$ cat config.mk
export PLATFORM = ihp-sg13g2
export DESIGN_NAME = code_sequence_tx
export DESIGN_NICKNAME = d
export VERILOG_FILES = /design/src/rtl/code_sequence_tx.sv
export SDC_FILE = /design/constraint.sdc
export NUM_CORES = 1
export LEC_CHECK = 0
export BUFFER_PORTS_ARGS = -buffer_cell sg13g2_buf_2
export CAP_MARGIN = 5
export CORE_ASPECT_RATIO = 0.6
export CORE_MARGIN = 25
export CORE_UTILIZATION = 45
export CTS_BUF_LIST = sg13g2_buf_4 sg13g2_buf_8
export DETAILED_ROUTE_END_ITERATION = 10
export PLACE_DENSITY = 0.63
export SLEW_MARGIN = 20
export SYNTH_ARGS = -nofsm -noshare
export SYNTH_HDL_FRONTEND = slang
export SYNTH_SLANG_ARGS = --single-unit
$ cat constraint.sdc
create_clock -name clock -period 1.7 [get_ports clock]
set_input_delay 0.17 -clock clock [delete_from_list [all_inputs] [get_ports clock]]
set_output_delay 0.17 -clock clock [all_outputs]
set_load 0.02 [all_outputs]
$ cat src/rtl/code_sequence_tx.sv
// code_sequence_tx: serial code-stream transmitter feeding the sequence detector.
// A captured pattern is sent MSB-first, one bit per clock. The burst can be
// repeated reps+1 times with GAP idle cycles between bursts. All outputs are
// registers that are updated together with the state.
module code_sequence_tx #(
  parameter int WIDTH = 8,
  parameter int LEN_W = 4,
  parameter int REP_W = 4,
  parameter int GAP   = 2
) (
  input  logic             clock,
  input  logic             reset,
  input  logic             start,
  input  logic             abort,
  input  logic [WIDTH-1:0] pattern,
  input  logic [LEN_W-1:0] len,
  input  logic [REP_W-1:0] reps,
  output logic             code,
  output logic             valid,
  output logic             busy,
  output logic             done,
  output logic             err
);

  localparam int GAP_W    = (GAP > 1) ? $clog2(GAP) : 1;
  localparam int GAP_LAST = (GAP > 0) ? GAP - 1 : 0;
  localparam logic [LEN_W-1:0] MAX_LEN = LEN_W'(WIDTH);
  localparam logic [GAP_W-1:0] GAP_END = GAP_W'(GAP_LAST);

  typedef enum logic [1:0] {
    S_IDLE,
    S_SEND,
    S_GAP,
    S_DONE
  } state_t;

  state_t           state;
  logic [WIDTH-1:0] shreg;
  logic [WIDTH-1:0] pat_q;
  logic [LEN_W-1:0] len_q;
  logic [LEN_W-1:0] bit_cnt;
  logic [REP_W-1:0] rep_left;
  logic [GAP_W-1:0] gap_cnt;

  logic [WIDTH-1:0] aligned;
  logic             len_legal;
  logic             last_bit;

  // Left-justify the requested bits so the first bit to send sits at the MSB.
  assign aligned   = pattern << (MAX_LEN - len);
  assign len_legal = (len != '0) && (len <= MAX_LEN);
  assign last_bit  = (bit_cnt == len_q - LEN_W'(1));

  // Transmit FSM: state, datapath and the registered outputs move together.
  always_ff @(posedge clock or posedge reset) begin
    if (reset) begin
      state    <= S_IDLE;
      shreg    <= '0;
      pat_q    <= '0;
      len_q    <= '0;
      bit_cnt  <= '0;
      rep_left <= '0;
      gap_cnt  <= '0;
      code     <= 1'b0;
      valid    <= 1'b0;
      busy     <= 1'b0;
      done     <= 1'b0;
      err      <= 1'b0;
    end else begin
      done <= 1'b0;
      err  <= 1'b0;
      if (abort) begin
        state <= S_IDLE;
        code  <= 1'b0;
        valid <= 1'b0;
        busy  <= 1'b0;
      end else begin
        case (state)
          S_IDLE: begin
            if (start) begin
              if (len_legal) begin
                shreg    <= aligned;
                pat_q    <= aligned;
                len_q    <= len;
                rep_left <= reps;
                bit_cnt  <= '0;
                state    <= S_SEND;
                code     <= aligned[WIDTH-1];
                valid    <= 1'b1;
                busy     <= 1'b1;
              end else begin
                err <= 1'b1;
              end
            end
          end

          S_SEND: begin
            shreg   <= shreg << 1;
            bit_cnt <= bit_cnt + LEN_W'(1);
            if (last_bit) begin
              if (rep_left == '0) begin
                state <= S_DONE;
                code  <= 1'b0;
                valid <= 1'b0;
                done  <= 1'b1;
              end else if (GAP > 0) begin
                state   <= S_GAP;
                gap_cnt <= '0;
                code    <= 1'b0;
                valid   <= 1'b0;
              end else begin
                shreg    <= pat_q;
                rep_left <= rep_left - REP_W'(1);
                bit_cnt  <= '0;
                code     <= pat_q[WIDTH-1];
                valid    <= 1'b1;
              end
            end else begin
              code  <= shreg[WIDTH-2];
              valid <= 1'b1;
            end
          end

          S_GAP: begin
            if (gap_cnt == GAP_END) begin
              shreg    <= pat_q;
              rep_left <= rep_left - REP_W'(1);
              bit_cnt  <= '0;
              state    <= S_SEND;
              code     <= pat_q[WIDTH-1];
              valid    <= 1'b1;
            end else begin
              gap_cnt <= gap_cnt + GAP_W'(1);
            end
          end

          S_DONE: begin
            state <= S_IDLE;
            busy  <= 1'b0;
          end

          default: begin
            state <= S_IDLE;
            code  <= 1'b0;
            valid <= 1'b0;
            busy  <= 1'b0;
          end
        endcase
      end
    end
  end

endmodule

* Word level (Yosys, flattened, before mapping) *
Index checks and enable logic that the tools add are counted.
Widths: inputs -> output; s select.

word-level totals
  register bits after elaboration = 35

operators by class
  add/subtract/negate cells = 5
  order comparisons = 1
  equal/unequal tests = 13
  shift-type cells = 1
  multiplexer cells = 45
  bitwise operators = 1
  reductions and logical operators = 16

operators with widths
  kind                 number
  $mux 4               6
  $mux 1               23
  $mux 7               3
  $pmux 7 s3           1
  $reduce_and 4->1     4
  $ne 3x3->1 const B   4
  $pmux 4 s3           1
  $mux 2               5
  $ne 2x2->1 const B   5
  $reduce_and 5->1     2
  $pmux 2 s4           1
  $pmux 4 s2           1
  $reduce_bool 4->1    2
  $shl 8x4->8          1
  $sub 4x1->4 const B  2
  $pmux 1 s3           2
  $reduce_bool 3->1    2
  $add 4x1->4 const B  1
  $eq 2x2->1 const B   2
  $eq 4x4->1           1
  $le 4x4->1 const B   1
  $logic_not 4->1      1
  $pmux 1 s2           2
  $reduce_bool 2->1    2
  other kinds (7)      7

* Depth between registers and ports, before layout *
Gate-level depths: netlist of run 1.

  depth in word-level cells = 6
  depth in mapped cells = 8
  mapped depth without buffers = 5

* Worst setup path before layout of run 1 *
No wires, ideal clock.

  path kind = input -> register
  from = input port len[0]
  to = register shreg[2]
  arrival = 1,222 ps
  slack = 356 ps
  stages on the path = 7
  buffers on the path = 2
  cell sequence = buf_8 nor3_2 xnor2_1 a221oi_1 buf_4 nor2_2 mux2_1

between the ends
  word-level cells in the longest chain between the ends = 5
  elaborated cells between the ends (all ways) = 10

ends and longest elaborated chain
  element                 line  RTL
  start: declaration      16    input logic [LEN_W-1:0] len,
  $sub 4x4->4             50    assign aligned = pattern << (MAX_LEN - len);
  $shl 8x4->8             50
  $mux 7                  81    if (len_legal) begin
  $mux 7                  80    if (start) begin
  $pmux 7 s3              78    case (state)
  end signal: assignment  82    shreg <= aligned;
  end signal: assignment  98    shreg <= shreg << 1;
  end signal: assignment  112   shreg <= pat_q;
  end: declaration        38    logic [WIDTH-1:0] shreg;

Parallel ways exist; a longest one is shown, timed or not. The select of a mux whose other input is x is not followed.
A chain may end at the register's enable or synchronous reset.

* Worst setup path in the final report of run 1 *
  from = register state[1]
  to = register bit_cnt[3]

between the ends
  word-level cells in the longest chain between the ends = 3
  elaborated cells between the ends (all ways) = 9

ends and longest elaborated chain
  element                                                                  line  RTL
  start: declaration                                                       37    state_t state;
  start signal: assignment                                                 57    state <= S_IDLE;
  start signal: assignment                                                 73    state <= S_IDLE;
  start signal: assignment                                                 87    state <= S_SEND;
  $eq 2x2->1, or another cell as far along                                 78
  $ne 2x2->1 (no source line) / $reduce_bool 3->1 (equally long branches)  --
  $reduce_and 5->1 (no source line)                                        --
  end signal: assignment                                                   99    bit_cnt <= bit_cnt + LEN_W'(1);
  end: declaration                                                         41    logic [LEN_W-1:0] bit_cnt;

Parallel ways exist; a longest one is shown, timed or not.

==> impl_metrics.csv, run 1 <==
group,metric,value,unit
run_status,status,"finished clean",
clock_network,cts_resized,0,
route,drt-metal2-wl,3880,um
sta,tightest_slew,0.282,ns
power_and_ir_drop,internal_power,1820,uW
worst_setup_path,cp-startpoint,"state[1]$_DFFE_PP0P_",
grt,grt_max_degree,9,
synthesis,synth_xor_area_share,1.43,%
synthesis,ys_ff_latch,35,
worst_setup_path,crit_type,"reg2reg",
placement,dp_hpwl,6510,um
min_path,hold_class,"in2reg",
clock_network,htree_levels,3,
synthesis,syn_inst,265,
grt,grt-ovfl-total,0,
die,fp-row-count,19,
synthesis,synthTopCellsByArea,"dfrbpq_1 (42%), o21ai_1 (8.0%), mux2_1 (6.7%)",
layout,stdcell_area,4480,sq um
route,first_iter_violations,111,
route,via_per_inst,6.28,
synthesis,synth_compound_area_share,17.5,%
power_and_ir_drop,switchingPower,601,uW
worst_setup_path,cp.required,1.80,ns
sta,hold_viol,0,
sta,rsz0062_at_grt,"false",
sta,finalSetupViolations,0,
route,drtPass1Iterations,4,
grt,grt_util_all_layers,5.47,%
synthesis,synth_top_area_share,42.2,%
synthesis,synth-simple-area-share,23.2,%
sta,fmax,0.758,GHz
clock_network,insertion_delay,0.23,ns
die,coreArea,8760,sq um
placement,gp_congestion,0.446,
sta,fin_tns_setup,0,ns
layout,regArea,1710,sq um
sta,finalCriticalPeriod,1.32,ns
synthesis,synthMuxAreaShare,9.50,%
worst_setup_path,path_cells,"buf_1 -> nor2_1 -> a221oi_1 -> buf_1 -> or3_1 -> a21oi_1",
layout,multi_input_area,2100,sq um
clock_network,hold_buffers,0,
die,die_w,173,um
min_path,hp-start,"reps[2]",
power_and_ir_drop,p_leak,0.285,uW
route,drtAntennaViolNets,0,
worst_setup_path,cp_common_cell,"buf_1",
layout,fin_nets,332,
synthesis,yosys-top-cells-count,"o21ai_1 (36), dfrbpq_1 (35), a21oi_1 (23)",
power_and_ir_drop,pwr-share-seq,62.2,%
clock_network,cts_sinks,35,
synthesis,syn_avg_cell_area,15.4,sq um
worst_setup_path,cp_top_family,"buffers and inverters",
power_and_ir_drop,clkPwrFrac,16.9,%
die,io_pins,25,
grt,grt_antenna_before_repair,0,
power_and_ir_drop,power.density,540,nW/um^2
power_and_ir_drop,p_total,2420,uW
die,die_h,124,um
synthesis,synth_comb_area_leader,"simple AND/OR/NAND/NOR gates",
clock_network,path_clk_slew,0.04,ns
layout,drive_gt1_share,11.7,%
route,vias,1977,
sta,drv_fanout,0,
die,dieArea,21400,sq um
synthesis,netlist_area,4070,sq um
route,metal3_length,4260,um
synthesis,yosys.area.top_type,"dfrbpq_1",
worst_setup_path,slowest_stage,"a221oi_1",
clock_network,root_buffer,"buf_4",
synthesis,ys_types,30,
worst_setup_path,cp.arrival,1.42,ns
job,max_cap_violations,0,
synthesis,synth_nets,285,
die,num_tap_cells,0,
worst_setup_path,reg2reg_from,"state[1]$_DFFE_PP0P_",
clock_network,postCtsSetupBuffers,0,
worst_setup_path,slowest_delay,0.28,ns
grt,grt_pass1_vias,2141,
sta,drv_slew,0,
layout,antenna_cells,0,
power_and_ir_drop,sw_frac_of_total,24.8,%
layout,fill_cells,531,
sta,holdWs,0.156,ns
power_and_ir_drop,peakVddDrop,12.8,mV
worst_setup_path,cp.buffers_inverters,2,
synthesis,synth_seq_area_share,42.2,%
layout,area_growth,10.2,%
route,wire_per_inst,25.9,um
worst_setup_path,worst_setup_path_end_kind,"flop",
clock_network,clock_path_buffers,2,
layout,utilization,51.2,%
sta,skew,0.00637,ns
sta,relSlewSlack,88.8,%
die,start_util,46.5,%
worst_setup_path,startpoint_type,"flop",
route,drc_errors,0,
route,wirelength,8170,um
power_and_ir_drop,combPwrFrac,20.9,%
worst_setup_path,cp_max_fo,8,
sta,period_share,77.6,%
synthesis,ys.warnings.count,1,
grt,grt_pass1_wl,13400,um
synthesis,ys.flop_type,"dfrbpq_1",
clock_network,cts_buffers,9,
route,wl_metal4,25,um
placement,numPortBuffers,24,
synthesis,yosysMostFrequentCell,"o21ai_1",
clock_network,cts_tree,"built",
placement,placed_cell_area,4330,sq um
[sequential cells by signal (all words and copies together) (netlist names)]
name	count
shreg	7
state	2
busy	1
gap_cnt	1
code	1
bit_cnt	4
done	1
pat_q	8
valid	1
err	1
rep_left	4
len_q	4
[cell usage in the layout (no fill, tap or decap), drive strengths merged]
| cell | n |
|---|---|
| a21o | 3 |
| a21oi | 23 |
| a221oi | 2 |
| a22oi | 10 |
| and2 | 8 |
| and3 | 1 |
| buf | 62 |
| dfrbpq | 35 |
| inv | 20 |
| mux2 | 15 |
| mux4 | 3 |
| nand2 | 15 |
| nand2b | 3 |
| nand3 | 15 |
| nand3b | 3 |
| nand4 | 4 |
| nor2 | 12 |
| nor2b | 18 |
| nor3 | 11 |
| nor4 | 2 |
| o21ai | 36 |
| or2 | 3 |
| or3 | 5 |
| or4 | 2 |
| xnor2 | 4 |
[worst paths after layout]
| kind | to | slack [ns] | cells after the start |
|---|---|---|---|
| worst max-delay path | bit_cnt[3]$_DFFE_PP0P_ | 0.38 | 6 |
| worst min-delay path | rep_left[2]$_DFFE_PP0P_ | 0.16 | 3 |
| worst max register to register | bit_cnt[3]$_DFFE_PP0P_ | 0.38 | 6 |
| worst min register to register | rep_left[3]$_DFFE_PP0P_ | 0.29 | 2 |
| max in group asynchronous | shreg[5]$_DFFE_PP0P_ | 1.03 | 4 |
| min in group asynchronous | code$_DFFE_PP0P_ | 0.28 | 2 |
[power groups by stage]
stage	Clock (uW)	Combinational, uW	Sequential, uW
after floorplan	0	376	1480
final	409	506	1510
after detailed placement	0	503	1520
after CTS	418	504	1510
after global routing	452	564	1530
after global placement	0	493	1520
[kinds of logic (layout without fill, tap and decap cells)]
| group | count (synthesis) | count (layout) |
|---|---|---|
| and+or+nand+nor | 102 | 102 |
| AOI/OAI and AO/OA | 74 | 74 |
| xor gates and xnor gates | 4 | 4 |
| buffers and inverters | 32 | 82 |
| muxes | 18 | 18 |
| DFF | 35 | 35 |
[worst reg2reg max path: cells and delay by family, from the launching register on]
| family | cells | stage delay, ns |
|---|---|---|
| flops | 1 | 0.24 |
| simple gates | 2 | 0.24 |
| buf+inv | 2 | 0.38 |
| compound gates | 2 | 0.34 |
[cell type report]
cell class                 count  share of cell area, %
clock buffer                   9                   2.91
clock inverter                 5                  0.607
inverter                      15                   1.82
multi-input combinational    198                   46.8
sequential                    35                   38.2
timing repair buffer          53                   9.63
[per-stage QoR]
| step | worst slack [ns] | std cells |
|---|---|---|
| after CTS | 0.407 | 315 |
| after global routing | 0.282 | 315 |
| final | 0.382 | 315 |
| after global placement | 0.365 | 301 |
| after detailed placement | 0.303 | 301 |
| after floorplan | 0.356 | 265 |
[layer usage]
| metal | track usage [%] | vias up | share of wire, % |
|---|---|---|---|
| Metal1 | - | 1063 | - |
| Metal2 | 11.8 | 910 | 48 |
| Metal3 | 10.2 | 4 | 52 |
| Metal4 | 0 | 0 | 0.31 |
| Metal5 | 0 | - | 0 |
No activity file was read; power rests on OpenSTA's default activity.
==> run 2, diff against run 1 <==
- ABC_AREA: default -> 1
- PLACE_DENSITY: 0.63 -> 0.64
- clock period: 1.7 -> 1.3 ns (I/O delays scaled with it)
==> impl_metrics.csv, run 2 <==
group,metric,value,unit
run_status,status,"finished clean",
synthesis,syn_avg_cell_area,14.1,sq um
die,fp-row-count,18,
layout,largest_register,"pat_q",
placement,gp_congestion,0.443,
synthesis,ys_types,23,
die,start_util,46.8,%
placement,dp_slack,0.0201,ns
placement,dp_cells,304,
sta,hold_viol,0,
clock_network,path_clk_slew,0.04,ns
synthesis,yosysMostFrequentCell,"nand2_1",
layout,antenna_cells,0,
die,die_w,167,um
sta,finalCriticalPeriod,1.16,ns
power_and_ir_drop,p_leak,0.251,uW
placement,dp_hpwl,5480,um
sta,relSlewSlack,91.1,%
clock_network,cts_sinks,35,
synthesis,ys.flop_type,"dfrbpq_1",
sta,finalWorstSetupSlack,0.136,ns
synthesis,syn_inst,263,
worst_setup_path,slowest_stage,"dfrbpq_1",
worst_setup_path,worst_setup_path_end_kind,"flop",
clock_network,cts_tree,"built",
worst_setup_path,cp_max_fo,4,
sta,tightest_slew,0.223,ns
sta,skew,0.00304,ns
power_and_ir_drop,peakVddDrop,9.93,mV
route,wirelength,6740,um
power_and_ir_drop,power.density,928,nW/um^2
worst_setup_path,cp.required,1.41,ns
synthesis,netlist_area,3700,sq um
sta,fmax,0.859,GHz
grt,grt_util_all_layers,4.82,%
worst_setup_path,startpoint_type,"flop",
layout,largestRegisters,"pat_q (8), shreg (7)",
die,num_tap_cells,0,
min_path,hold_class,"in2reg",
clock_network,htree_levels,3,
sta,period_share,89.5,%
grt,grt_pass1_wl,11000,um
synthesis,ys.warnings.count,1,
clock_network,root_buffer,"buf_4",
synthesis,ys_ff_latch,35,
die,die_h,120,um
die,dieArea,20100,sq um
route,wire_per_inst,21.2,um
synthesis,synth_nets,283,
sta,drv_slew,0,
clock_network,cts_buffers,9,
sta,finalSetupViolations,0,
route,drtAntennaViolNets,0,
grt,grt_pass1_vias,1933,
layout,most-common-layout-cells,"nand2_1 (43), inv_1 (39), dfrbpq_1 (35), nor2_1 (32), buf_2 (28)",
route,via_per_inst,5.60,
layout,largest_register_ffs,8,
grt,grt_max_degree,9,
layout,layout_commonest_cell,"nand2_1",
sta,fin_tns_setup,0,ns
layout,fin_nets,335,
grt,grt-ovfl-total,0,
placement,numPortBuffers,24,
clock_network,hold_buffers,0,
sta,drv_fanout,0,
route,drc_errors,0,
worst_setup_path,path_cells,"nor2_1 -> nand2_1 -> xor2_1 -> nor2_1 -> nand2_1 -> buf_1 -> nand3_1 -> nand3_1 -> nand2_1 -> nand2_1",
synthesis,synth_top_area_share,46.4,%
worst_setup_path,cp_common_cell,"nand2_1",
synthesis,yosys-top-cells-count,"nand2_1 (43), dfrbpq_1 (35), inv_1 (34)",
sta,rsz0062_at_grt,"false",
worst_setup_path,crit_type,"reg2reg",
clock_network,clock_path_buffers,2,
worst_setup_path,cp.arrival,1.27,ns
layout,area_growth,13.3,%
route,drtPass1Iterations,4,
die,coreArea,7900,sq um
worst_setup_path,slowest_delay,0.22,ns
synthesis,yosys.area.top_type,"dfrbpq_1",
job,max_cap_violations,0,
layout,final_cells,318,
route,first_iter_violations,91,
grt,grt_antenna_before_repair,0,
die,io_pins,25,
synthesis,synthTopCellsByArea,"dfrbpq_1 (46%), nand2_1 (8.4%), nor2_1 (6.5%)",
synthesis,synth_seq_area_share,46.4,%
clock_network,insertion_delay,0.22,ns
clock_network,postCtsSetupBuffers,0,
route,vias,1782,
layout,drive_gt1_share,15.1,%
==> run 2: changes by cell type after synthesis, moves of 4 or more <==
cell     change
inv_1       +19
nand4_1      -4
o21ai_1     -15
and2_1       -8
nand2_1     +28
mux2_1       -8
buf_1        -7
nor2_1      +22
nor2b_1      -9
nor3_1       -6
or3_1        -5
==> run 2: path summary, 6_finish.rpt <==
check / cells after the start / startpoint / slack, ns / end
worst max-delay path: 10 / len_q[1]$_DFFE_PP0P_ / 0.14 / code$_DFFE_PP0P_
worst min-delay path: 3 / len[2] / 0.10 / len_q[2]$_DFFE_PP0P_
worst max register to register: 10 / len_q[1]$_DFFE_PP0P_ / 0.14 / code$_DFFE_PP0P_
worst min register to register: 2 / valid$_DFFE_PP0P_ / 0.29 / valid$_DFFE_PP0P_
max in group asynchronous: 4 / reset / 0.77 / len_q[2]$_DFFE_PP0P_
min in group asynchronous: 2 / reset / 0.16 / pat_q[2]$_DFFE_PP0P_
==> run 2: critical path: cells and delay by family (launching register included) <==
family        cells  cell delay [ns]
simple gates      8             0.59
flops             1             0.22
xor+xnor          1             0.12
buf+inv           1             0.12
==> run 2: power breakdown <==
group / internal [uW] / switching (uW)
combinational: 473 / 663
clock: 265 / 252
sequential: 2040 / 199
==> run 2: through the flow <==
step,util [%],hold WS [ns],area (sq um),total power (uW)
5_1_grt,53.1,0.0839,4190,4140
4_1_cts,53.0,0.0906,4190,3910
3_3_place_gp,51.0,0.279,4030,3360
3_5_place_dp,51.0,0.279,4030,3380
6_report,53.1,0.100,4190,3890
2_1_floorplan,-,0.229,3700,3050
==> run 2: kinds of logic after synthesis <==
group	Yosys count	share of synthesized area [%]
buf+inv	42	7.55
simple gates	113	24.5
xor+xnor	9	3.53
compound gates	57	14.6
flops	35	46.4
mux	7	3.43
==> run 2: layout make-up <==
class                   instances  area (sq um)
fillers                       460          3710
clock inverters                 5          27.2
repair buffers                 47           408
flip-flops and latches         35          1710
inverters                      36           203
clock buffers                   9           131
multi-input cells             186          1710
==> run 2: timing repair <==
action | 4_1_cts | 5_1_grt
gates resized for setup | 0 | 1
hold endpoints to repair | 0 | 0
endpoints found under the setup margin | 0 | 1
==> run 2: routing by layer <==
metal / global-route usage [%] / wire length, um / up-vias / part of all wire [%]
Metal5: 0 / 0 / - / 0
Metal4: 0 / 88 / 0 / 1.3
Metal3: 8.34 / 3230 / 14 / 48
Metal2: 11.3 / 3420 / 777 / 51
Metal1: - / - / 991 / -
==> run 3, diff against run 2 <==
- CORE_UTILIZATION: 45 -> 50
- PLACE_DENSITY: 0.64 -> 0.7
- SETUP_SLACK_MARGIN: default -> 0.3
==> impl_metrics.csv, run 3 (synthesis results as in run 2) <==
group,metric,value,unit
run_status,status,"finished clean",
clock_network,htree_levels,3,
route,via_per_inst,5.76,
min_path,hp-start,"start",
sta,drv_fanout,0,
route,wirelength,8150,um
sta,drv_slew,0,
sta,fmax,0.932,GHz
sta,rsz0062_at_grt,"true",
die,die_h,117,um
grt,grt-ovfl-total,0,
layout,largest_register,"pat_q",
route,wl_metal4,305,um
worst_setup_path,r2r-end,"bit_cnt[2]$_DFFE_PP0P_",
worst_setup_path,cp_top_family,"simple AND/OR/NAND/NOR gates",
worst_setup_path,slowest_delay,0.23,ns
worst_setup_path,path_cells,"nor2_2 -> a22oi_1 -> nand2_2 -> nor2_2 -> inv_4 -> nor2_2 -> nor2_2 -> nor3_2",
layout,antenna_cells,0,
clock_network,cts_tree,"built",
grt,grt_pass1_wl,12900,um
worst_setup_path,worst_setup_path_end_kind,"flop",
die,num_tap_cells,0,
power_and_ir_drop,combPwrFrac,37.2,%
placement,dp_slack,0.00185,ns
route,drtAntennaViolNets,0,
job,max_cap_violations,0,
route,metal3_length,3600,um
worst_setup_path,r2r_setup_slack,0.23,ns
placement,dp_hpwl,5700,um
sta,finalWorstSetupSlack,0.227,ns
layout,drive_gt1_share,29.1,%
route,first_iter_violations,150,
grt,grt_max_degree,9,
power_and_ir_drop,pwr-share-seq,51.1,%
worst_setup_path,crit_type,"reg2reg",
sta,finalSetupViolations,0,
route,drc_errors,0,
power_and_ir_drop,sw_frac_of_total,29.9,%
power_and_ir_drop,switchingPower,1330,uW
sta,fin_tns_setup,0,ns
route,wire_per_inst,22.6,um
worst_setup_path,worst-r2r-cell-count,8,
power_and_ir_drop,internal_power,3110,uW
die,dieArea,18800,sq um
worst_setup_path,slowest_stage,"dfrbpq_2",
route,vias,2078,
layout,most-common-layout-cells,"buf_1 (42), buf_2 (38), inv_1 (35), nand2_1 (34), dfrbpq_1 (30)",
route,drtPass1Iterations,4,
layout,area_growth,31.5,%
die,die_w,161,um
power_and_ir_drop,power.density,912,nW/um^2
min_path,whs_path_depth,3,
clock_network,path_clk_slew,0.04,ns
route,drt-metal2-wl,4250,um
power_and_ir_drop,p_leak,0.170,uW
placement,gp_congestion,0.470,
die,io_pins,25,
die,start_util,52.1,%
power_and_ir_drop,clkPwrFrac,11.7,%
sta,period_share,82.5,%
worst_setup_path,cp_common_cell,"nor2_2",
clock_network,insertion_delay,0.23,ns
layout,largest_register_ffs,8,
die,fp-row-count,17,
grt,grt_pass1_vias,2124,
sta,skew,0.00349,ns
sta,tightest_slew,0.228,ns
min_path,holdPathEnd,"err$_DFF_PP0_",
grt,grt_util_all_layers,5.95,%
worst_setup_path,reg2reg_from,"state[0]$_DFFE_PP0P_",
clock_network,root_buffer,"buf_4",
sta,relSlewSlack,90.9,%
layout,layout_commonest_cell,"buf_1",
layout,largestRegisters,"pat_q (8), shreg (7)",
power_and_ir_drop,peakVddDrop,16.4,mV
sta,hold_viol,0,
clock_network,hold_buffers,0,
clock_network,cts_sinks,35,
grt,grt_antenna_before_repair,0,
min_path,hold_class,"in2reg",
worst_setup_path,cp.buffers_inverters,1,
layout,fin_nets,378,
worst_setup_path,cp.required,1.40,ns
sta,finalCriticalPeriod,1.07,ns
worst_setup_path,cp_max_fo,7,
worst_setup_path,cp.arrival,1.17,ns
die,coreArea,7090,sq um
clock_network,cts_buffers,9,
placement,numPortBuffers,24,
worst_setup_path,startpoint_type,"flop",
clock_network,clock_path_buffers,2,
-- run 3: power groups by stage --
stage / clock network [uW] / logic, uW / registers [uW]
floorplan: 0 / 841 / 2220
global placement: 0 / 1120 / 2250
detailed placement: 0 / 1150 / 2260
CTS: 538 / 1440 / 2250
global route: 584 / 1820 / 2310
finish: 520 / 1650 / 2260
-- run 3: routing by layer --
layer | track usage (%) | vias up | part of all wire, %
Metal1 | - | 1075 | -
Metal2 | 14.3 | 940 | 52
Metal3 | 9.91 | 63 | 44
Metal4 | 0.0477 | 0 | 3.7
Metal5 | 0 | - | 0
-- run 3: cell type report --
type                            count  area, sq um
Clock inverter                      5         27.2
Clock buffer                        9          131
Inverter                           36          210
Timing Repair Buffer               90          929
Sequential cell                    35         1720
Multi-Input combinational cell    186         1840
Fill cell                         357         2230
-- run 3: per-stage QoR --
step	hold WS, ns	utilization (%)	cells	area [sq um]	total power, uW
finish	0.0974	68.6	361	4860	4440
global placement	0.280	57.2	306	4060	3370
detailed placement	0.285	57.2	306	4060	3400
global route	0.0845	68.6	361	4860	4710
floorplan	0.229	-	263	3710	3060
CTS	0.0840	64.4	351	4570	4230
-- run 3: worst max-delay path by stage --
stage          depth (start not counted)                  from  slack (ns)                      end
3_5_place_dp                          11                len[1]       0.002         code$_DFFE_PP0P_
2_1_floorplan                          8                len[0]        0.22     pat_q[6]$_DFFE_PP0P_
5_1_grt                                8  state[0]$_DFFE_PP0P_        0.17   bit_cnt[2]$_DFFE_PP0P_
4_1_cts                                9  state[1]$_DFFE_PP0P_        0.28  rep_left[0]$_DFFE_PP0P_
6_report                               8  state[0]$_DFFE_PP0P_        0.23   bit_cnt[2]$_DFFE_PP0P_
3_3_place_gp                          11                len[1]        0.02         code$_DFFE_PP0P_
-- run 3: worst register-to-register path, stage by stage, from the launching register on --
cell,delay (ns)
dfrbpq_2,0.23
nor2_2,0.06
a22oi_1,0.10
nand2_2,0.11
nor2_2,0.15
inv_4,0.08
nor2_2,0.08
nor2_2,0.05
nor3_2,0.08
-- run 3: timing repair --
action / CTS / global route
cloned: 0 / 0
setup buffers: 31 / 10
gates resized for setup: 28 / 40
setup endpoints to repair: 30 / 29
pin swaps: 15 / 14
endpoints found under the hold margin: 0 / 0
